This design was run with modified .lib files in place of the original ASAP7 PDK's. Gate delays, capacitances and power were changed (see the excerpt below), so these are not the results of the original ASAP7. The PDK's .lef, .gds and wire RC files are unchanged.

File: src/rtl/alu_share_arb_pkg.sv
`default_nettype none
// ---------------------------------------------------------------------------
// alu_share_arb_pkg : MIPS opcode/funct constants, ALU operation bundle, NOP
// Revision 1.0
// ---------------------------------------------------------------------------
package alu_share_arb_pkg;

  localparam logic [5:0] INST_R     = 6'h00;
  localparam logic [5:0] INST_ADDIU = 6'h09;

  localparam logic [5:0] FUNCT_SLL  = 6'h00;
  localparam logic [5:0] FUNCT_ADDU = 6'h21;
  localparam logic [5:0] FUNCT_SUBU = 6'h23;
  localparam logic [5:0] FUNCT_AND  = 6'h24;
  localparam logic [5:0] FUNCT_OR   = 6'h25;

  typedef struct packed {
    logic [5:0]  opcode;
    logic [5:0]  funct;
    logic [4:0]  shamt;
    logic [15:0] imm;
    logic [31:0] rrs;
    logic [31:0] rrt;
  } alu_op_t;

  typedef struct packed {
    logic valid;
    logic id;
  } tag_t;

  localparam alu_op_t NOP_OP = '{opcode: INST_R, funct: FUNCT_SLL, shamt: 5'd0,
                                 imm: 16'd0, rrs: 32'd0, rrt: 32'd0};

endpackage
`default_nettype wire

File: src/rtl/alu_share_arb_rsp_fifo.sv
`default_nettype none
// ---------------------------------------------------------------------------
// alu_rsp_fifo : per-requester response FIFO with flush and occupancy output
// Revision 1.0
// ---------------------------------------------------------------------------
module alu_rsp_fifo #(
  parameter int DEPTH = 2,
  parameter int W     = 32,
  localparam int PW   = (DEPTH > 1) ? $clog2(DEPTH) : 1,
  localparam int CW   = $clog2(DEPTH + 1)
) (
  input  logic          clk,
  input  logic          rst_n,
  input  logic          push_i,
  input  logic [W-1:0]  data_i,
  input  logic          pop_i,
  input  logic          flush_i,
  output logic          valid_o,
  output logic [W-1:0]  data_o,
  output logic [CW-1:0] occ_o
);

  logic [W-1:0]  mem_q [DEPTH];
  logic [PW-1:0] rd_ptr_q, rd_ptr_d;
  logic [PW-1:0] wr_ptr_q, wr_ptr_d;
  logic [CW-1:0] occ_q, occ_d;
  logic          do_push, do_pop;

  function automatic logic [PW-1:0] ptr_inc(input logic [PW-1:0] p);
    return (p == PW'(DEPTH - 1)) ? '0 : p + PW'(1);
  endfunction

  // flush wins over a coincident push so a dropped result never lands
  assign do_push = push_i & ~flush_i;
  assign do_pop  = pop_i & (occ_q != '0);

  always_comb begin
    rd_ptr_d = rd_ptr_q;
    wr_ptr_d = wr_ptr_q;
    occ_d    = occ_q;
    if (flush_i) begin
      rd_ptr_d = '0;
      wr_ptr_d = '0;
      occ_d    = '0;
    end else begin
      if (do_push) wr_ptr_d = ptr_inc(wr_ptr_q);
      if (do_pop)  rd_ptr_d = ptr_inc(rd_ptr_q);
      occ_d = occ_q + CW'(do_push) - CW'(do_pop);
    end
  end

  always_ff @(posedge clk or negedge rst_n) begin
    if (!rst_n) begin
      rd_ptr_q <= '0;
      wr_ptr_q <= '0;
      occ_q    <= '0;
      for (int i = 0; i < DEPTH; i++) mem_q[i] <= '0;
    end else begin
      rd_ptr_q <= rd_ptr_d;
      wr_ptr_q <= wr_ptr_d;
      occ_q    <= occ_d;
      if (do_push) mem_q[wr_ptr_q] <= data_i;
    end
  end

  assign valid_o = (occ_q != '0);
  assign data_o  = mem_q[rd_ptr_q];
  assign occ_o   = occ_q;

  a_no_overflow : assert property (@(posedge clk) disable iff (!rst_n)
    !(do_push && !do_pop && (occ_q == CW'(DEPTH))));

endmodule
`default_nettype wire

File: src/rtl/alu_share_arb.sv
`default_nettype none
// ---------------------------------------------------------------------------
// alu_share_arb : shares one registered-output ALU between two requesters
// Revision 1.0
// ---------------------------------------------------------------------------
module alu_share_arb
  import alu_share_arb_pkg::*;
#(
  parameter bit RR_EN      = 1'b1,
  parameter int FIFO_DEPTH = 2
) (
  input  logic        clk,
  input  logic        rst_n,
  input  logic        flush0_i,
  input  logic        req0_valid_i,
  output logic        req0_ready_o,
  input  logic [5:0]  req0_opcode_i,
  input  logic [5:0]  req0_funct_i,
  input  logic [4:0]  req0_shamt_i,
  input  logic [15:0] req0_imm_i,
  input  logic [31:0] req0_rrs_i,
  input  logic [31:0] req0_rrt_i,
  input  logic        req1_valid_i,
  output logic        req1_ready_o,
  input  logic [5:0]  req1_opcode_i,
  input  logic [5:0]  req1_funct_i,
  input  logic [4:0]  req1_shamt_i,
  input  logic [15:0] req1_imm_i,
  input  logic [31:0] req1_rrs_i,
  input  logic [31:0] req1_rrt_i,
  output logic        rsp0_valid_o,
  input  logic        rsp0_ready_i,
  output logic [31:0] rsp0_data_o,
  output logic        rsp1_valid_o,
  input  logic        rsp1_ready_i,
  output logic [31:0] rsp1_data_o,
  output logic [5:0]  alu_opcode_o,
  output logic [5:0]  alu_funct_o,
  output logic [4:0]  alu_shamt_o,
  output logic [15:0] alu_imm_o,
  output logic [31:0] alu_rrs_o,
  output logic [31:0] alu_rrt_o,
  input  logic [31:0] alu_rslt_i
);

  localparam int OCW = $clog2(FIFO_DEPTH + 1);
  localparam int CW  = $clog2(FIFO_DEPTH + 2);

  tag_t           tag_q, tag_d;
  logic           rr_ptr_q, rr_ptr_d;
  logic [OCW-1:0] occ0, occ1;
  logic [CW-1:0]  cnt0, cnt1;
  logic           pop0, pop1, elig0, elig1, cand0, cand1;
  logic           gnt0, gnt1, issue, push0, push1;
  alu_op_t        op0, op1, alu_op;

  assign op0 = '{opcode: req0_opcode_i, funct: req0_funct_i, shamt: req0_shamt_i,
                 imm: req0_imm_i, rrs: req0_rrs_i, rrt: req0_rrt_i};
  assign op1 = '{opcode: req1_opcode_i, funct: req1_funct_i, shamt: req1_shamt_i,
                 imm: req1_imm_i, rrs: req1_rrs_i, rrt: req1_rrt_i};

  // credit = in-flight + buffered; a same-cycle pop frees a slot immediately
  assign pop0  = rsp0_valid_o & rsp0_ready_i;
  assign pop1  = rsp1_valid_o & rsp1_ready_i;
  assign cnt0  = CW'(occ0) + CW'(tag_q.valid & ~tag_q.id);
  assign cnt1  = CW'(occ1) + CW'(tag_q.valid & tag_q.id);
  assign elig0 = ((cnt0 - CW'(pop0)) < CW'(FIFO_DEPTH)) & ~flush0_i;
  assign elig1 = ((cnt1 - CW'(pop1)) < CW'(FIFO_DEPTH));
  assign cand0 = req0_valid_i & elig0;
  assign cand1 = req1_valid_i & elig1;

  always_comb begin
    gnt0 = 1'b0;
    gnt1 = 1'b0;
    if (cand0 && cand1) begin
      if (RR_EN && rr_ptr_q) gnt1 = 1'b1;
      else                   gnt0 = 1'b1;
    end else begin
      gnt0 = cand0;
      gnt1 = cand1;
    end
    gnt0 = gnt0 & rst_n;
    gnt1 = gnt1 & rst_n;
  end

  assign issue        = gnt0 | gnt1;
  assign req0_ready_o = gnt0;
  assign req1_ready_o = gnt1;
  assign alu_op       = gnt1 ? op1 : (gnt0 ? op0 : NOP_OP);
  assign {alu_opcode_o, alu_funct_o, alu_shamt_o, alu_imm_o, alu_rrs_o, alu_rrt_o} = alu_op;

  // rr_ptr_q=1 means requester 1 wins the next tie
  assign tag_d    = '{valid: issue, id: gnt1};
  assign rr_ptr_d = issue ? gnt0 : rr_ptr_q;

  always_ff @(posedge clk or negedge rst_n) begin
    if (!rst_n) begin
      tag_q    <= '0;
      rr_ptr_q <= 1'b0;
    end else begin
      tag_q    <= tag_d;
      rr_ptr_q <= rr_ptr_d;
    end
  end

  assign push0 = tag_q.valid & ~tag_q.id & ~flush0_i;
  assign push1 = tag_q.valid & tag_q.id;

  alu_rsp_fifo #(.DEPTH(FIFO_DEPTH), .W(32)) u_fifo0 (
    .clk     (clk),
    .rst_n   (rst_n),
    .push_i  (push0),
    .data_i  (alu_rslt_i),
    .pop_i   (rsp0_ready_i),
    .flush_i (flush0_i),
    .valid_o (rsp0_valid_o),
    .data_o  (rsp0_data_o),
    .occ_o   (occ0)
  );

  alu_rsp_fifo #(.DEPTH(FIFO_DEPTH), .W(32)) u_fifo1 (
    .clk     (clk),
    .rst_n   (rst_n),
    .push_i  (push1),
    .data_i  (alu_rslt_i),
    .pop_i   (rsp1_ready_i),
    .flush_i (1'b0),
    .valid_o (rsp1_valid_o),
    .data_o  (rsp1_data_o),
    .occ_o   (occ1)
  );

endmodule
`default_nettype wire

File: config.mk
export PLATFORM = asap7
export DESIGN_NAME = alu_share_arb
export DESIGN_NICKNAME = d
export VERILOG_FILES = /design/src/rtl/alu_share_arb_pkg.sv /design/src/rtl/alu_share_arb_rsp_fifo.sv /design/src/rtl/alu_share_arb.sv
export SDC_FILE = /design/constraint.sdc
export NUM_CORES = 1
export LEC_CHECK = 0
export BUFFER_PORTS_ARGS = -buffer_cell BUFx4_ASAP7_75t_R
export CAP_MARGIN = 20
export CORE_UTILIZATION = 40
export CORNER = TC
export CTS_BUF_LIST = BUFx2_ASAP7_75t_R BUFx4_ASAP7_75t_R BUFx8_ASAP7_75t_R
export CTS_CLUSTER_DIAMETER = 30
export DETAILED_ROUTE_END_ITERATION = 7
export PLACE_DENSITY_LB_ADDON = 0.25
export SLEW_MARGIN = 0
export SYNTH_ARGS = -nofsm -noshare
export SYNTH_HDL_FRONTEND = slang
export SYNTH_SLANG_ARGS = --single-unit
export TC_NLDM_LIB_FILES = /design/modified/asap7sc7p5t_AO_RVT_TT_nldm_211120.lib /design/modified/asap7sc7p5t_INVBUF_RVT_TT_nldm_220122.lib /design/modified/asap7sc7p5t_OA_RVT_TT_nldm_211120.lib /design/modified/asap7sc7p5t_SIMPLE_RVT_TT_nldm_211120.lib /design/modified/asap7sc7p5t_SEQ_RVT_TT_nldm_220123.lib
File: constraint.sdc
# times in ps, capacitances in fF
create_clock -name clk -period 730 [get_ports clk]
set_input_delay 36.5 -clock clk [delete_from_list [all_inputs] [get_ports clk]]
set_output_delay 36.5 -clock clk [all_outputs]
set_load 1 [all_outputs]
File: asap7_excerpts/config.mk
# Some lines of asap7/config.mk
# A value set with ?= is a default, which the design's own settings replace.
export DONT_USE_CELLS          = *x1p*_ASAP7* *xp*_ASAP7*
export DONT_USE_CELLS          += SDF* ICG*
export MIN_ROUTING_LAYER       ?= M2
export MIN_CLK_ROUTING_LAYER   ?= M4
export MAX_ROUTING_LAYER       ?= M7
File: asap7_excerpts/tech.lef
# Some lines of asap7/lef/asap7_tech_1x_201209.lef
LAYER M2
  TYPE ROUTING ;
  DIRECTION HORIZONTAL ;
  WIDTH 0.018 ;
  PITCH 0.045 0.036 ;
END M2
LAYER M3
  TYPE ROUTING ;
  DIRECTION VERTICAL ;
  PITCH 0.036 ;
  WIDTH 0.018 ;
END M3
LAYER M4
  TYPE ROUTING ;
  DIRECTION HORIZONTAL ;
  PITCH 0.048 ;
  WIDTH 0.024 ;
END M4
LAYER M5
  TYPE ROUTING ;
  DIRECTION VERTICAL ;
  PITCH 0.048 ;
  WIDTH 0.024 ;
END M5
LAYER M6
  TYPE ROUTING ;
  DIRECTION HORIZONTAL ;
  PITCH 0.064 ;
  WIDTH 0.032 ;
END M6
LAYER M7
  TYPE ROUTING ;
  DIRECTION VERTICAL ;
  PITCH 0.064 ;
  WIDTH 0.032 ;
  TYPE ROUTING ;
  DIRECTION VERTICAL ;
END M7
# Some lines of asap7/lef/asap7sc7p5t_28_R_1x_220121a.lef
SITE asap7sc7p5t
  CLASS CORE ;
  SIZE 0.054 BY 0.270 ;
END asap7sc7p5t
File: asap7_excerpts/setRC.tcl
# Some lines of asap7/setRC.tcl
# kohm/um and fF/um, for estimates until the routed wires are extracted.
set_layer_rc -layer M2 -resistance 4.62311E-02 -capacitance 1.84542E-01
set_layer_rc -layer M3 -resistance 3.63251E-02 -capacitance 1.53955E-01
set_layer_rc -layer M4 -resistance 2.03083E-02 -capacitance 1.89434E-01
set_layer_rc -layer M5 -resistance 1.93005E-02 -capacitance 1.71593E-01
set_layer_rc -layer M6 -resistance 1.18619E-02 -capacitance 1.76146E-01
set_layer_rc -layer M7 -resistance 1.25311E-02 -capacitance 1.47030E-01
set_wire_rc -signal -resistance 3.23151E-02 -capacitance 1.73323E-01
set_wire_rc -clock -resistance 5.13971E-02 -capacitance 1.44549E-01
File: asap7_excerpts/modified/cells.lib
/* Modified .lib (not the original ASAP7 values) */
/* Excerpt of the modified library that the flow read. It holds, for a selection of cell families,
   the type with the most total area after synthesis of run 1. It also covers part of the worst
   setup path after layout of run 1. Some of that path's arcs have their delay table, with only the
   index points near the path's slews and loads. Of an arc's conditions, only those that set its
   delay on the path are kept. The other tables are samples, cut to their first index points. All
   files have the units and conditions of the first. Everything else is left out. */
/* /design/modified/asap7sc7p5t_AO_RVT_TT_nldm_211120.lib (modified) */
library (asap7sc7p5t_AO_RVT_TT_nldm_211120) {
  delay_model : table_lookup;
  capacitive_load_unit (1,ff);
  leakage_power_unit : "1pW";
  time_unit : "1ps";
  voltage_unit : "1V";
  input_threshold_pct_fall : 50;
  input_threshold_pct_rise : 50;
  nom_voltage : 0.7;
  output_threshold_pct_fall : 50;
  output_threshold_pct_rise : 50;
  slew_lower_threshold_pct_fall : 10;
  slew_lower_threshold_pct_rise : 10;
  slew_upper_threshold_pct_fall : 90;
  slew_upper_threshold_pct_rise : 90;
  lu_table_template (delay_template_7x7_x1) {
    variable_1 : input_net_transition;
    variable_2 : total_output_net_capacitance;
  }
  power_lut_template (power_template_7x7_x1) {
    variable_1 : input_transition_time;
    variable_2 : total_output_net_capacitance;
  }
  cell (AO32x1_ASAP7_75t_R) {
    area : 0.11664;
    leakage_power () {
      value : 222.433;
    }
    pin (Y) {
      direction : output;
      function : "(A1 * A2 * A3) + (B1 * B2)";
      timing () {
        related_pin : "A3";
        timing_sense : positive_unate;
        timing_type : combinational;
        when : "(A1 * A2 * B1 * !B2)";
        cell_fall (delay_template_7x7_x1) {
          index_1 ("40, 80, 160");
          index_2 ("0.72, 1.44, 2.88");
          values ( \
            "43.7717, 47.6348, 54.0732", \
            "53.1324, 57.1944, 63.8288", \
            "66.9271, 71.2935, 78.2284" \
          );
        }
      }
      internal_power () {
        related_pin : "B2";
        when : "(!A1 * !A2 * !A3 * B1)";
        rise_power (power_template_7x7_x1) {
          index_1 ("5, 10");
          index_2 ("0.72, 1.44, 2.88");
          values ( \
            "0.128416, 0.133074, 0.137872", \
            "0.125261, 0.129865, 0.134785" \
          );
        }
      }
    }
    pin (A1) {
      direction : input;
      capacitance : 0.401919;
    }
    pin (A2) {
      direction : input;
      capacitance : 0.333498;
    }
    pin (A3) {
      direction : input;
      capacitance : 0.372262;
    }
    pin (B1) {
      direction : input;
      capacitance : 0.354441;
    }
    pin (B2) {
      direction : input;
      capacitance : 0.320906;
    }
  }
}
/* /design/modified/asap7sc7p5t_INVBUF_RVT_TT_nldm_220122.lib (modified) */
library (asap7sc7p5t_INVBUF_RVT_TT_nldm_211120) {
  lu_table_template (delay_template_7x7_x1) {
    variable_1 : input_net_transition;
    variable_2 : total_output_net_capacitance;
  }
  power_lut_template (power_template_7x7_x1) {
    variable_1 : input_transition_time;
    variable_2 : total_output_net_capacitance;
  }
  cell (BUFx2_ASAP7_75t_R) {
    area : 0.0729;
    leakage_power () {
      value : 206.003;
    }
    pin (Y) {
      direction : output;
      function : "A";
      internal_power () {
        related_pin : "A";
        rise_power (power_template_7x7_x1) {
          index_1 ("5, 10, 20");
          index_2 ("1.44, 2.88, 5.76");
          values ( \
            "0.184221, 0.19303, 0.200986", \
            "0.180357, 0.188435, 0.197444", \
            "0.172315, 0.177472, 0.183256" \
          );
        }
      }
    }
    pin (A) {
      direction : input;
      capacitance : 0.438109;
    }
  }
  cell (BUFx4_ASAP7_75t_R) {
    area : 0.10206;
    pin (Y) {
      direction : output;
      function : "A";
      timing () {
        related_pin : "A";
        timing_sense : positive_unate;
        timing_type : combinational;
        cell_fall (delay_template_7x7_x1) {
          index_1 ("10, 20");
          index_2 ("2.88, 5.76");
          values ( \
            "49.9304, 56.4195", \
            "56.3358, 62.8473" \
          );
        }
      }
    }
    pin (A) {
      direction : input;
      capacitance : 0.441776;
    }
  }
  cell (INVx1_ASAP7_75t_R) {
    area : 0.04374;
    leakage_power () {
      value : 86.4584;
    }
    pin (Y) {
      direction : output;
      function : "!A";
      timing () {
        related_pin : "A";
        timing_sense : negative_unate;
        timing_type : combinational;
        cell_rise (delay_template_7x7_x1) {
          index_1 ("5, 10, 20");
          index_2 ("0.72, 1.44");
          values ( \
            "8.35765, 11.9079", \
            "10.5262, 14.0552", \
            "14.0278, 18.475" \
          );
        }
      }
    }
    pin (A) {
      direction : input;
      capacitance : 0.650924;
    }
  }
}
/* /design/modified/asap7sc7p5t_OA_RVT_TT_nldm_211120.lib (modified) */
library (asap7sc7p5t_OA_RVT_TT_nldm_211120) {
  lu_table_template (delay_template_7x7_x1) {
    variable_1 : input_net_transition;
    variable_2 : total_output_net_capacitance;
  }
  cell (OA211x2_ASAP7_75t_R) {
    area : 0.11664;
    pin (Y) {
      direction : output;
      function : "(A1 * B * C) + (A2 * B * C)";
      timing () {
        related_pin : "C";
        timing_sense : positive_unate;
        timing_type : combinational;
        when : "(A1 * A2 * B)";
        cell_fall (delay_template_7x7_x1) {
          index_1 ("20, 40, 80");
          index_2 ("2.88, 5.76");
          values ( \
            "70.1907, 79.9342", \
            "81.84, 91.6432", \
            "103.703, 113.524" \
          );
        }
      }
    }
    pin (A1) {
      direction : input;
      capacitance : 0.409997;
    }
    pin (A2) {
      direction : input;
      capacitance : 0.434203;
    }
    pin (B) {
      direction : input;
      capacitance : 0.330802;
    }
    pin (C) {
      direction : input;
      capacitance : 0.339741;
    }
  }
  cell (OA21x2_ASAP7_75t_R) {
    area : 0.10206;
    leakage_power () {
      value : 256.064;
    }
    pin (Y) {
      direction : output;
      function : "(A1 * B) + (A2 * B)";
    }
    pin (A1) {
      direction : input;
      capacitance : 0.465935;
    }
    pin (A2) {
      direction : input;
      capacitance : 0.491308;
    }
    pin (B) {
      direction : input;
      capacitance : 0.481029;
    }
  }
}
/* /design/modified/asap7sc7p5t_SIMPLE_RVT_TT_nldm_211120.lib (modified) */
library (asap7sc7p5t_SIMPLE_RVT_TT_nldm_211120) {
  lu_table_template (delay_template_7x7_x1) {
    variable_1 : input_net_transition;
    variable_2 : total_output_net_capacitance;
  }
  cell (AND2x2_ASAP7_75t_R) {
    area : 0.08748;
    leakage_power () {
      value : 299.572;
    }
    pin (Y) {
      direction : output;
      function : "(A * B)";
      timing () {
        related_pin : "A";
        timing_sense : positive_unate;
        timing_type : combinational;
        cell_rise (delay_template_7x7_x1) {
          index_1 ("5, 10, 20");
          index_2 ("1.44, 2.88");
          values ( \
            "19.6216, 23.2398", \
            "20.8447, 24.452", \
            "23.1758, 26.7769" \
          );
        }
      }
    }
    pin (A) {
      direction : input;
      capacitance : 0.410827;
    }
    pin (B) {
      direction : input;
      capacitance : 0.447374;
    }
  }
  cell (NAND2x1_ASAP7_75t_R) {
    area : 0.08748;
    leakage_power () {
      value : 208.929;
    }
    pin (Y) {
      direction : output;
      function : "(!A) + (!B)";
      timing () {
        related_pin : "A";
        timing_sense : negative_unate;
        timing_type : combinational;
        cell_rise (delay_template_7x7_x1) {
          index_1 ("5, 10");
          index_2 ("0.72, 1.44");
          values ( \
            "10.6884, 13.7415", \
            "12.4553, 15.6086" \
          );
        }
      }
    }
    pin (A) {
      direction : input;
      capacitance : 0.821852;
    }
    pin (B) {
      direction : input;
      capacitance : 0.821975;
    }
  }
  cell (NOR2x1_ASAP7_75t_R) {
    area : 0.08748;
    leakage_power () {
      value : 143.61;
    }
    pin (Y) {
      direction : output;
      function : "(!A * !B)";
      timing () {
        related_pin : "A";
        timing_sense : negative_unate;
        timing_type : combinational;
        cell_rise (delay_template_7x7_x1) {
          index_1 ("5, 10");
          index_2 ("0.72, 1.44");
          values ( \
            "11.6802, 15.211", \
            "13.5724, 17.1312" \
          );
        }
      }
    }
    pin (A) {
      direction : input;
      capacitance : 0.901224;
    }
    pin (B) {
      direction : input;
      capacitance : 0.915462;
    }
  }
  cell (OR3x1_ASAP7_75t_R) {
    area : 0.08748;
    leakage_power () {
      value : 273.639;
    }
    pin (Y) {
      direction : output;
      function : "(A) + (B) + (C)";
    }
    pin (A) {
      direction : input;
      capacitance : 0.490952;
    }
    pin (B) {
      direction : input;
      capacitance : 0.459041;
    }
    pin (C) {
      direction : input;
      capacitance : 0.459279;
    }
  }
  cell (OR5x1_ASAP7_75t_R) {
    area : 0.11664;
    pin (Y) {
      direction : output;
      function : "(A) + (B) + (C) + (D) + (E)";
      timing () {
        related_pin : "E";
        timing_sense : positive_unate;
        timing_type : combinational;
        cell_fall (delay_template_7x7_x1) {
          index_1 ("40, 80, 160");
          index_2 ("0.72, 1.44");
          values ( \
            "77.9846, 84.8397", \
            "85.3038, 92.2858", \
            "94.7031, 102.006" \
          );
        }
      }
    }
    pin (A) {
      direction : input;
      capacitance : 0.428829;
    }
    pin (B) {
      direction : input;
      capacitance : 0.389824;
    }
    pin (C) {
      direction : input;
      capacitance : 0.388445;
    }
    pin (D) {
      direction : input;
      capacitance : 0.388968;
    }
    pin (E) {
      direction : input;
      capacitance : 0.419934;
    }
  }
  cell (TIEHIx1_ASAP7_75t_R) {
    area : 0.04374;
    leakage_power () {
      value : 1.48185;
    }
    pin (H) {
      direction : output;
      function : "1";
    }
  }
  cell (XNOR2x2_ASAP7_75t_R) {
    area : 0.16038;
    leakage_power () {
      value : 678.861;
    }
    pin (Y) {
      direction : output;
      function : "(A * B) + (!A * !B)";
      timing () {
        related_pin : "A";
        timing_sense : positive_unate;
        timing_type : combinational;
        when : "B";
        cell_rise (delay_template_7x7_x1) {
          index_1 ("5, 10");
          index_2 ("1.44, 2.88");
          values ( \
            "24.5785, 28.7265", \
            "25.8744, 30.0219" \
          );
        }
      }
    }
    pin (A) {
      direction : input;
      capacitance : 1.03101;
    }
    pin (B) {
      direction : input;
      capacitance : 0.996769;
    }
  }
}
/* /design/modified/asap7sc7p5t_SEQ_RVT_TT_nldm_220123.lib (modified) */
library (asap7sc7p5t_SEQ_RVT_TT_nldm_220123) {
  lu_table_template (delay_template_7x7) {
    variable_1 : input_net_transition;
    variable_2 : total_output_net_capacitance;
  }
  power_lut_template (passive_power_template_7x1) {
    variable_1 : input_transition_time;
  }
  cell (DFFASRHQNx1_ASAP7_75t_R) {
    area : 0.37908;
    leakage_power () {
      value : 666.562;
    }
    pin (QN) {
      direction : output;
      function : "IQN";
      timing () {
        related_pin : "CLK";
        timing_sense : non_unate;
        timing_type : rising_edge;
        cell_fall (delay_template_7x7) {
          index_1 ("10, 20, 40, 80");
          index_2 ("1.44, 2.88, 5.76");
          values ( \
            "87.9911, 101.35, 121.091", \
            "92.9288, 106.29, 126.034", \
            "101.256, 114.622, 134.372", \
            "113.337, 126.706, 146.462" \
          );
        }
      }
    }
    pin (CLK) {
      direction : input;
      capacitance : 0.486044;
      internal_power () {
        when : "(!D * !RESETN * !SETN * !QN)";
        rise_power (passive_power_template_7x1) {
          index_1 ("5, 10");
          values ( \
            "0.19492, 0.192799" \
          );
        }
      }
    }
    pin (D) {
      direction : input;
      capacitance : 0.589763;
    }
    pin (RESETN) {
      direction : input;
      capacitance : 0.776779;
    }
    pin (SETN) {
      direction : input;
      capacitance : 1.13342;
    }
    ff (IQN,IQNN) {
      clear : "!SETN";
      clocked_on : "CLK";
      next_state : "!D";
      preset : "!RESETN";
    }
  }
}
(results with the modified .lib)
## Cells and area after synthesis of run 1, for the excerpt's cell types

Cells by type:

| cell | number | area (um2) |
|---|---|---|
| DFFASRHQNx1 | 139 | 52.692 |
| AO32x1 | 97 | 11.314 |
| BUFx2 | 142 | 10.352 |
| OA21x2 | 71 | 7.246 |
| NAND2x1 | 74 | 6.474 |
| NOR2x1 | 70 | 6.124 |
| AND2x2 | 67 | 5.861 |
| INVx1 | 73 | 3.193 |
| XNOR2x2 | 5 | 0.802 |
| OR3x1 | 3 | 0.262 |
| OA211x2 | 1 | 0.117 |
| OR5x1 | 1 | 0.117 |
| TIEHIx1 | 1 | 0.044 |
| types not in the excerpt (13) | 167 | 16.811 |
| all cells | 911 | 121.408 |

## Slew, load and delay along the final worst setup path of run 1

Extracted parasitics: loads include the wires, and delays are computed at the effective capacitance, not at the whole load.

| launch | value |
|---|---|
| kind | register to output |
| clock arrival at the launching flip-flop | 145.1 ps |

Arcs:

| cell | pins | edges | input wire delay (ps) | input transition (ps) | output load (fF) | cell delay (ps) | arrival at the output (ps) |
|---|---|---|---|---|---|---|---|
| DFFASRHQNx1 | CLK -> QN | rise -> fall | 0.0 | 33.8 | 4.55 | 123.3 | 268.4 |
| OR5x1 | E -> Y | fall -> fall | 0.2 | 75.4 | 0.64 | 83.7 | 352.3 |
| OA211x2 | C -> Y | fall -> fall | 0.1 | 23.8 | 3.85 | 75.5 | 427.8 |
| OR3x2 | C -> Y | fall -> fall | 0.3 | 36.9 | 1.97 | 64.9 | 493.0 |
| BUFx16f | A -> Y | fall -> fall | 0.1 | 25.7 | 50.45 | 58.1 | 551.3 |
| AO32x1 | A3 -> Y | fall -> fall | 21.4 | 90.6 | 0.96 | 56.3 | 629.0 |
| BUFx4 | A -> Y | fall -> fall | 0.1 | 16.4 | 1.51 | 50.9 | 680.0 |

| end of the path | value |
|---|---|
| arrival time | 680.2 ps |
| required time | 693.5 ps |
| path slack | 13.3 ps |

(results with the modified .lib)
==> results.toml, run 1 <==
[finish]
multi_input_comb_area_um2 = 50.8
final-seq-area_um2 = 52.7
fill_cells = 1624
layout-drive-gt1-share = 0.502
nNetsFinal = 1688
final_cells = 1596
final_area_um2 = 175
syn2layout_area_growth_pct = 43.9
diodes = 0

[logic_synthesis]
ys_seq_area_frac = 0.434
synth_cells = 911
yosys.area.top_type = "DFFASRHQNx1"
synthTopCellsByArea = "DFFASRHQNx1 43%, AO32x1 9.3%, AO21x1 9.1%"
yosysTopAreaCellShare = 0.434
ys_seq_elements = 139
synth-simple-area-share = 0.161
ys_warn_count = 1
synth-compound-area-share = 0.249
synth_comb_area_leader = "compound AO/OA/AOI/OAI gates"
ys_types = 26
synthXorXnorAreaFrac = 0.00793
synth-adder-area-share = 0
netlist_area_um2 = 121
avgSynthCellArea_um2 = 0.133

[floorplanning]
die-area_um2 = 377
num_rows = 64
ios = 398
start_util = 0.404
die_x_um = 19.4
core_um2 = 300
die_height_um = 19.4

[route]
m2Wirelength_um = 1130
ant_nets = 0
wire_per_inst_um = 2.22
via_count = 10500
wl_um = 3550
drt_iter0_markers = 236
dr.pass1.iters = 4
remaining_drc_errors = 0
routed-wl-m4_um = 498
via_per_inst = 6.60
dr_wl_m3_um = 1650

[critical_path]
start_kind = "register"
cp.required_ps = 694
cp-end-kind = "output pin"
crit_type = "reg2out"
timing.critical_path.arrival_ps = 680
cp_max_fo = 98

[clock_tree]
insertion_delay_ps = 146
cts_buffers = 17
path_clk_slew_ps = 34
ctsRootBufferMaster = "BUFx4"
clockBufferDepth = 2
tritoncts = "built"
cts_sinks = 139
htree_levels = 4

[global_route]
track_usage = 0.112
grt_pass1_wl_um = 5370
first_global_vias = 10100
grt_max_degree = 99
overflow = 0

[sta]
period_needed_ps = 717
tightest_slew_ps = 260
fmax_ghz = 1.40
setup_viol_count_final = 0
min_period_over_period = 0.982
tns_ps = 0
finalHoldWorstSlack_ps = 12.7
drv_slew = 0
clock_skew_ps = 9.80
hold_viol_final = 0
relSlewSlack = 0.187

[power]
p_per_area_nw_per_um2 = 5960
ir_worst_vdd_uv = 1990
p_total_mw = 1.04
p_leak_nw = 248

[place]
port_buffers = 397
dpl_cell_area_um2 = 159
dp_cells = 1420
place.gp.congestion = 0.649
dp.final_hpwl_um = 2600

[run]
drv_cap = 0

[hold_path]
min_path_type = "in2reg"

[run_status]
status = "completed"
flip-flops by register name, indices dropped and copies added, names as in the netlist:
register	cells
rr_ptr_q	1
tag_q	2
u_fifo0.mem_q	64
u_fifo0.occ_o	2
u_fifo0.rd_ptr_q	1
u_fifo0.wr_ptr_q	1
u_fifo1.mem_q	64
u_fifo1.occ_o	2
u_fifo1.rd_ptr_q	1
u_fifo1.wr_ptr_q	1
kinds of logic (layout without fill, tap and decap cells):
kind of cell              count (synthesis)  in the layout
AOI/OAI and AO/OA                       299            299
xor gates and xnor gates                  6              6
buffers and inverters                   243            662
DFF                                     139            139
other                                     1            139
and+or+nand+nor                         223            223
cells in the final DEF (no fill, tap or decap), types with 67 or more instances in the layout:
cell / instances
BUFx4: 398
AND2x2: 67
OA21x2: 71
TIEHIx1: 139
AO21x1: 126
BUFx2: 139
INVx1: 73
DFFASRHQNx1: 139
NOR2x1: 70
AO32x1: 97
NAND2x1: 74
critical path, stage by stage (launching register included):
cell and delay [ps]:
DFFASRHQNx1 123, OR5x1 84, OA211x2 75, OR3x2 65, BUFx16f 58, AO32x1 56
BUFx4 51
synth_stat cells, drive strengths merged:
master,count
BUF,170
DFFASRHQN,139
AO21,126
AO32,97
NAND2,74
INV,73
OA21,71
NOR2,70
AND2,67
XNOR2,5
OR3,4
AND4,3
AND3,2
OR2,2
AO221,1
AOI211,1
AOI21,1
OA211,1
OAI21,1
OR5,1
TIEHI,1
XOR2,1
path summary, 6_finish.rpt:
check	start	endpoint	slack, ps	cells after the start
max in group asynchronous	rst_n	u_fifo1.mem_q[30]	597	5
hold / removal	req1_valid_i	rr_ptr_q	13	5
min in group asynchronous	rst_n	u_fifo1.mem_q[8]	39	5
setup / recovery	tag_q[0]	alu_rrt_o[2]	13	6
hold reg to reg	u_fifo0.mem_q[5]	u_fifo0.mem_q[5]	93	2
setup reg to reg	tag_q[0]	u_fifo0.mem_q[62]	211	6
layer usage:
layer	global-route usage	share of wire	vias up
M3	0.218	0.47	834
M4	0.0672	0.14	221
M7	0	0	-
M5	0.0548	0.074	2
M1	-	-	3961
M2	0.215	0.32	5511
M6	0	0	0
where the power goes:
group	switching [mW]	internal (mW)
Clock	0.0993	0.0940
Combinational	0.187	0.382
Sequential	0.0474	0.233
metrics by stage:
step	util	setup slack (ps)
finish	0.581	13.3
global route	0.581	-4.59
CTS	0.577	7.34
detailed placement	0.528	143
global placement	0.528	152
floorplan	-	171
area by class of cell:
class	instances	area share
clock buffers	18	0.0172
inverters	73	0.0183
well taps	128	0.0214
tie cells	139	0.0348
clock inverters	14	0.0115
multi-input cells	528	0.291
flip-flops and latches	139	0.302
repair buffers	557	0.304
what timing repair did:
item	4_1_cts	5_1_grt
setup endpoints to repair	83	97
setup buffers	1	3
hold endpoints to repair	184	21
hold buffers	129	11
pin swaps	1	1
(Power assumes the default switching activity.)
==> run 2: changes to the inputs <==
BUFFER_PORTS_ARGS = -buffer_cell BUFx2_ASAP7_75t_R   (was -buffer_cell BUFx4_ASAP7_75t_R)
(results with the modified .lib)
==> run 2 against run 1 <==
  * Register-to-register slack better by 22 ps
  * First-iteration DRC count is 17% higher
  * Fmax is 1.4% higher
  * Clock power is 3% lower
  * Hold slack worse by 0.30 ps
==> results.toml, run 2 (same netlist as run 1, synthesis figures left out) <==
[route]
routed-wl-m4_um = 498
remaining_drc_errors = 0
ant_nets = 0
via_per_inst = 6.70
via_count = 10700
drt_iter0_markers = 276
m2Wirelength_um = 1110
dr_wl_m3_um = 1640
dr.pass1.iters = 4
wire_per_inst_um = 2.20
wl_um = 3520

[sta]
tns_ps = 0
rsz0062_at_grt = "no"
period_needed_ps = 707
tightest_slew_ps = 268
finalHoldWorstSlack_ps = 12.4
min_period_over_period = 0.968
relSlewSlack = 0.163
clock_skew_ps = 8.93
setup_viol_count_final = 0
fmax_ghz = 1.41
drv_slew = 0
hold_viol_final = 0

[clock_tree]
htree_levels = 4
cts_buffers = 17
clockBufferDepth = 2
cts_sinks = 139
insertion_delay_ps = 147
path_clk_slew_ps = 30
ctsRootBufferMaster = "BUFx4"
tritoncts = "built"

[power]
ir_worst_vdd_uv = 2030
p_leak_nw = 216
p_per_area_nw_per_um2 = 6020

[place]
port_buffers = 397
place.gp.congestion = 0.658
dp.final_hpwl_um = 2510

[critical_path]
crit_type = "reg2out"
reg2reg_depth = 6
slowest_stage = "DFFASRHQNx1"
rrSetupSlack_ps = 233
cp-end-kind = "output pin"
timing.critical_path.arrival_ps = 671
cp_max_fo = 17
crit_chain = "OR5x1 > OA211x2 > OR3x4 > BUFx6f > AO32x1 > BUFx2"
critPathMaxStageDelay_ps = 110
rr_startpoint = "tag_q[0]"
cp.required_ps = 694
start_kind = "register"
reg2reg_to = "u_fifo0.mem_q[63]"

[finish]
final-seq-area_um2 = 52.7
fill_cells = 1607
syn2layout_area_growth_pct = 34.5
layout-drive-gt1-share = 0.505
largest_registers = "u_fifo0.mem_q: 64 flops, u_fifo1.mem_q: 64 flops"
multi_input_comb_area_um2 = 51.0
layout_common_cells = "536 x BUFx2, 139 x DFFASRHQNx1, 139 x TIEHIx1"
diodes = 0
nNetsFinal = 1696
final_util = 0.543
layout_commonest_cell = "BUFx2"

[global_route]
track_usage = 0.109
grt_pass1_wl_um = 5240
m4_usage = 0.0606
grt_max_degree = 100
m2_usage = 0.213
busiest_layer = "M2"
overflow = 0
use_m3 = 0.209
first_global_vias = 10200

[floorplanning]
die-area_um2 = 377
core_um2 = 300
ios = 398
num_rows = 64
die_x_um = 19.4
die_height_um = 19.4
start_util = 0.404

[hold_path]
min_to = "u_fifo0.wr_ptr_q"
min_path_type = "in2reg"
hp-start = "flush0_i"
worstHoldPathCells = 5

[run]
drv_cap = 0

[run_status]
status = "completed"
-- run 2: changes by cell type in the layout (fill, tap and decap cells not counted), sizes merged --
cell,previous run,this run
OR3,4,6
BUF,575,587
CKINVDC,3,0
INV,84,81
-- run 2: per-stage QoR --
step                      cells  cell area [um2]  total power [mW]  setup WS, ps
after CTS                  1599              163             0.984         -2.68
after global placement     1419              147             0.757          99.0
final                      1604              163             0.983          23.0
after floorplan            1049              127             0.647           171
after global routing       1604              163              1.02          1.74
after detailed placement   1419              147             0.760          92.3
-- run 2: worst max-delay path by stage --
stage,from,end,depth (start not counted)
3_5_place_dp,u_fifo1.occ_o[0],alu_rrs_o[22],6
3_3_place_gp,u_fifo1.occ_o[0],alu_rrt_o[9],6
6_report,tag_q[0],alu_rrt_o[13],6
2_1_floorplan,tag_q[0],alu_funct_o[2],9
4_1_cts,u_fifo1.occ_o[1],alu_rrt_o[13],6
5_1_grt,tag_q[0],alu_rrs_o[0],6
-- run 2: worst max-delay path, delay by kind of cell, from the launching register on --
family                 cells  cell delay (ps)
flip-flops                 1              110
buffers and inverters      2              101
AND/OR/NAND/NOR            2              186
AO/OA/AOI/OAI              2              121
-- run 2: power breakdown --
part	total (mW)	internal (mW)	switching (mW)	leakage [nW]
clock	0.187	0.105	0.0826	8.30
combinational	0.515	0.327	0.188	154
sequential	0.281	0.233	0.0473	53.6
total	0.983	0.664	0.318	216
-- run 2: repair_timing --
item | 4_1_cts | 5_1_grt
hold endpoints to repair | 173 | 0
endpoints found under the setup margin | 61 | 61
pin swaps | 9 | 1
gates cloned | 0 | 3
hold buffers | 146 | 0
setup buffers | 2 | 2
-- run 2: layout make-up --
type                       instances  area share
multi-input combinational        530       0.313
clock buffer                      24      0.0226
clock inverter                     8     0.00330
timing repair buffer             563       0.259
inverter                          73      0.0196
sequential                       139       0.323
tap                              128      0.0229
tie                              139      0.0372
-- run 2: per-layer routing --
layer  up-vias  part of all wire
M2        5580              0.32
M6           2                 0
M4         223              0.14
M3         951              0.47
M7           -           0.00028
M5           4             0.076
M1        3981                 -
==> run 3: changes to the inputs <==
PLACE_DENSITY_LB_ADDON = 0.2   (was 0.25)
(results with the modified .lib)
==> run 3 against run 2 <==
  * Sequential power grew 1%
  * Setup slack lost 7.4 ps
  * Wire length shrank 0.45%
  * Non-clock buffer count grew 1
  * Register-to-register slack lost 5 ps
  * Core utilization grew 0.22 points
  * Clock power is essentially flat
  * First-iteration DRC count shrank 50%
  * Critical endpoint is now alu_rrt_o[27]
==> results.toml, run 3 (same netlist as run 1, synthesis figures left out) <==
[run_status]
status = "completed"

[critical_path]
cp.required_ps = 694
start_kind = "register"
timing.critical_path.arrival_ps = 678
critPathTopFamily = "simple AND/OR/NAND/NOR gates"
slowest_stage = "DFFASRHQNx1"
rrSetupSlack_ps = 228
crit_chain = "OR5x1 > OA211x2 > OR3x4 > BUFx12f > AO32x1 > BUFx2"
cp-end-kind = "output pin"
reg2reg_depth = 6
cp_max_fo = 33
worstSetupStartpoint = "tag_q[1]"
rr_startpoint = "tag_q[0]"
crit_type = "reg2out"
crit_end = "alu_rrt_o[27]"
cp.depth = 6
cp.buffers_inverters = 2
reg2reg_to = "u_fifo1.mem_q[24]"
critPathMaxStageDelay_ps = 110

[hold_path]
min_path_type = "in2reg"
worstHoldPathCells = 5

[finish]
layout_commonest_cell = "BUFx2"
nNetsFinal = 1696
largest_registers = "u_fifo0.mem_q: 64 flops, u_fifo1.mem_q: 64 flops"
syn2layout_area_growth_pct = 35.0
fill_cells = 1672
layout-drive-gt1-share = 0.504
layout_common_cells = "542 x BUFx2, 139 x DFFASRHQNx1, 139 x TIEHIx1"
final_area_um2 = 164
diodes = 0
multi_input_comb_area_um2 = 50.9
final-seq-area_um2 = 52.7

[power]
p_per_area_nw_per_um2 = 6010
p_total_mw = 0.985
ir_worst_vdd_uv = 1530
p_clk_frac = 0.192
internal-power_mw = 0.657
p_sw_mw = 0.328
p_seq_frac = 0.289
p_leak_nw = 216
swShare = 0.333
comb_power_share = 0.519

[sta]
clock_skew_ps = 8.64
tightest_slew_ps = 264
relSlewSlack = 0.176
min_period_over_period = 0.979
fmax_ghz = 1.40
period_needed_ps = 714
rsz0062_at_grt = "no"
finalWorstSetupSlack_ps = 15.6
setup_viol_count_final = 0
tns_ps = 0
drv_slew = 0
finalHoldWorstSlack_ps = 8.62
hold_viol_final = 0

[route]
dr.pass1.iters = 4
via_count = 10600
drt_iter0_markers = 138
wl_um = 3510
via_per_inst = 6.59
ant_nets = 0
dr_wl_m3_um = 1700
dr.max_layer_used = "M5"
wire_per_inst_um = 2.19
m2Wirelength_um = 1120
routed-wl-m4_um = 431
remaining_drc_errors = 0

[place]
place_ws_ps = 128
port_buffers = 397
dpl_cell_area_um2 = 147
place.gp.congestion = 0.653
dp.final_hpwl_um = 2580

[clock_tree]
insertion_delay_ps = 145
ctsRootBufferMaster = "BUFx4"
tritoncts = "built"
path_clk_slew_ps = 32
cts_buffers = 17
cts_sinks = 139
clockBufferDepth = 2
htree_levels = 4

[floorplanning]
die_x_um = 19.4
ios = 398
die_height_um = 19.4
num_rows = 64
start_util = 0.404
die-area_um2 = 377
core_um2 = 300

[global_route]
grt_max_degree = 100
first_global_vias = 10200
overflow = 0
track_usage = 0.110
grt_pass1_wl_um = 5310

[run]
drv_cap = 0
==> run 3: worst min-delay path by stage <==
| stage | slack, ps | startpoint | end |
|---|---|---|---|
| 2_1_floorplan | 5 | rst_n | rr_ptr_q |
| 3_3_place_gp | 56 | rst_n | u_fifo0.mem_q[8] |
| 3_5_place_dp | 57 | rst_n | u_fifo0.mem_q[8] |
| 4_1_cts | 1 | rsp1_ready_i | u_fifo1.occ_o[1] |
| 5_1_grt | 2 | rsp1_ready_i | u_fifo1.occ_o[1] |
| 6_report | 9 | req1_valid_i | tag_q[0] |
==> run 3: power groups by stage <==
stage               clock network [mW]  logic, mW  registers [mW]
global placement                     0      0.470           0.290
detailed placement                   0      0.473           0.291
CTS                              0.192      0.513           0.285
floorplan                            0      0.368           0.279
finish                           0.189      0.512           0.285
global route                     0.199      0.539           0.290
==> run 3: per-layer routing <==
layer / global-route usage / vias to the layer above
M7: 0 / -
M3: 0.224 / 814
M5: 0.0519 / 0
M1: - / 3978
M2: 0.213 / 5543
M6: 0 / 0
M4: 0.0519 / 229
==> run 3: worst min-delay path, delay by kind of cell <==
kind	cells	cell delay (ps)
buffers and inverters	3	99
AOI/OAI and AO/OA	1	26
and+or+nand+nor	1	15
==> run 3: final cells by class <==
| type | count | share of cell area |
|---|---|---|
| clock buffer | 19 | 0.0194 |
| clock inverter | 12 | 0.0104 |
| inverter | 73 | 0.0195 |
| multi-input combinational | 529 | 0.311 |
| sequential | 139 | 0.321 |
| tap | 128 | 0.0228 |
| tie | 139 | 0.0371 |
| timing repair buffer | 564 | 0.259 |
==> run 3: what timing repair did <==
action / 4_1_cts / 5_1_grt
cloned: 0 / 1
pin swaps: 0 / 2
hold buffers: 145 / 2
setup endpoints to repair: 61 / 84
endpoints found under the hold margin: 177 / 2
setup buffers: 2 / 2
==> run 3: metrics by stage <==
step,utilization,cells
after detailed placement,0.490,1420
final,0.546,1603
after global placement,0.490,1420
after floorplan,-,1049
after CTS,0.544,1598
after global routing,0.546,1603
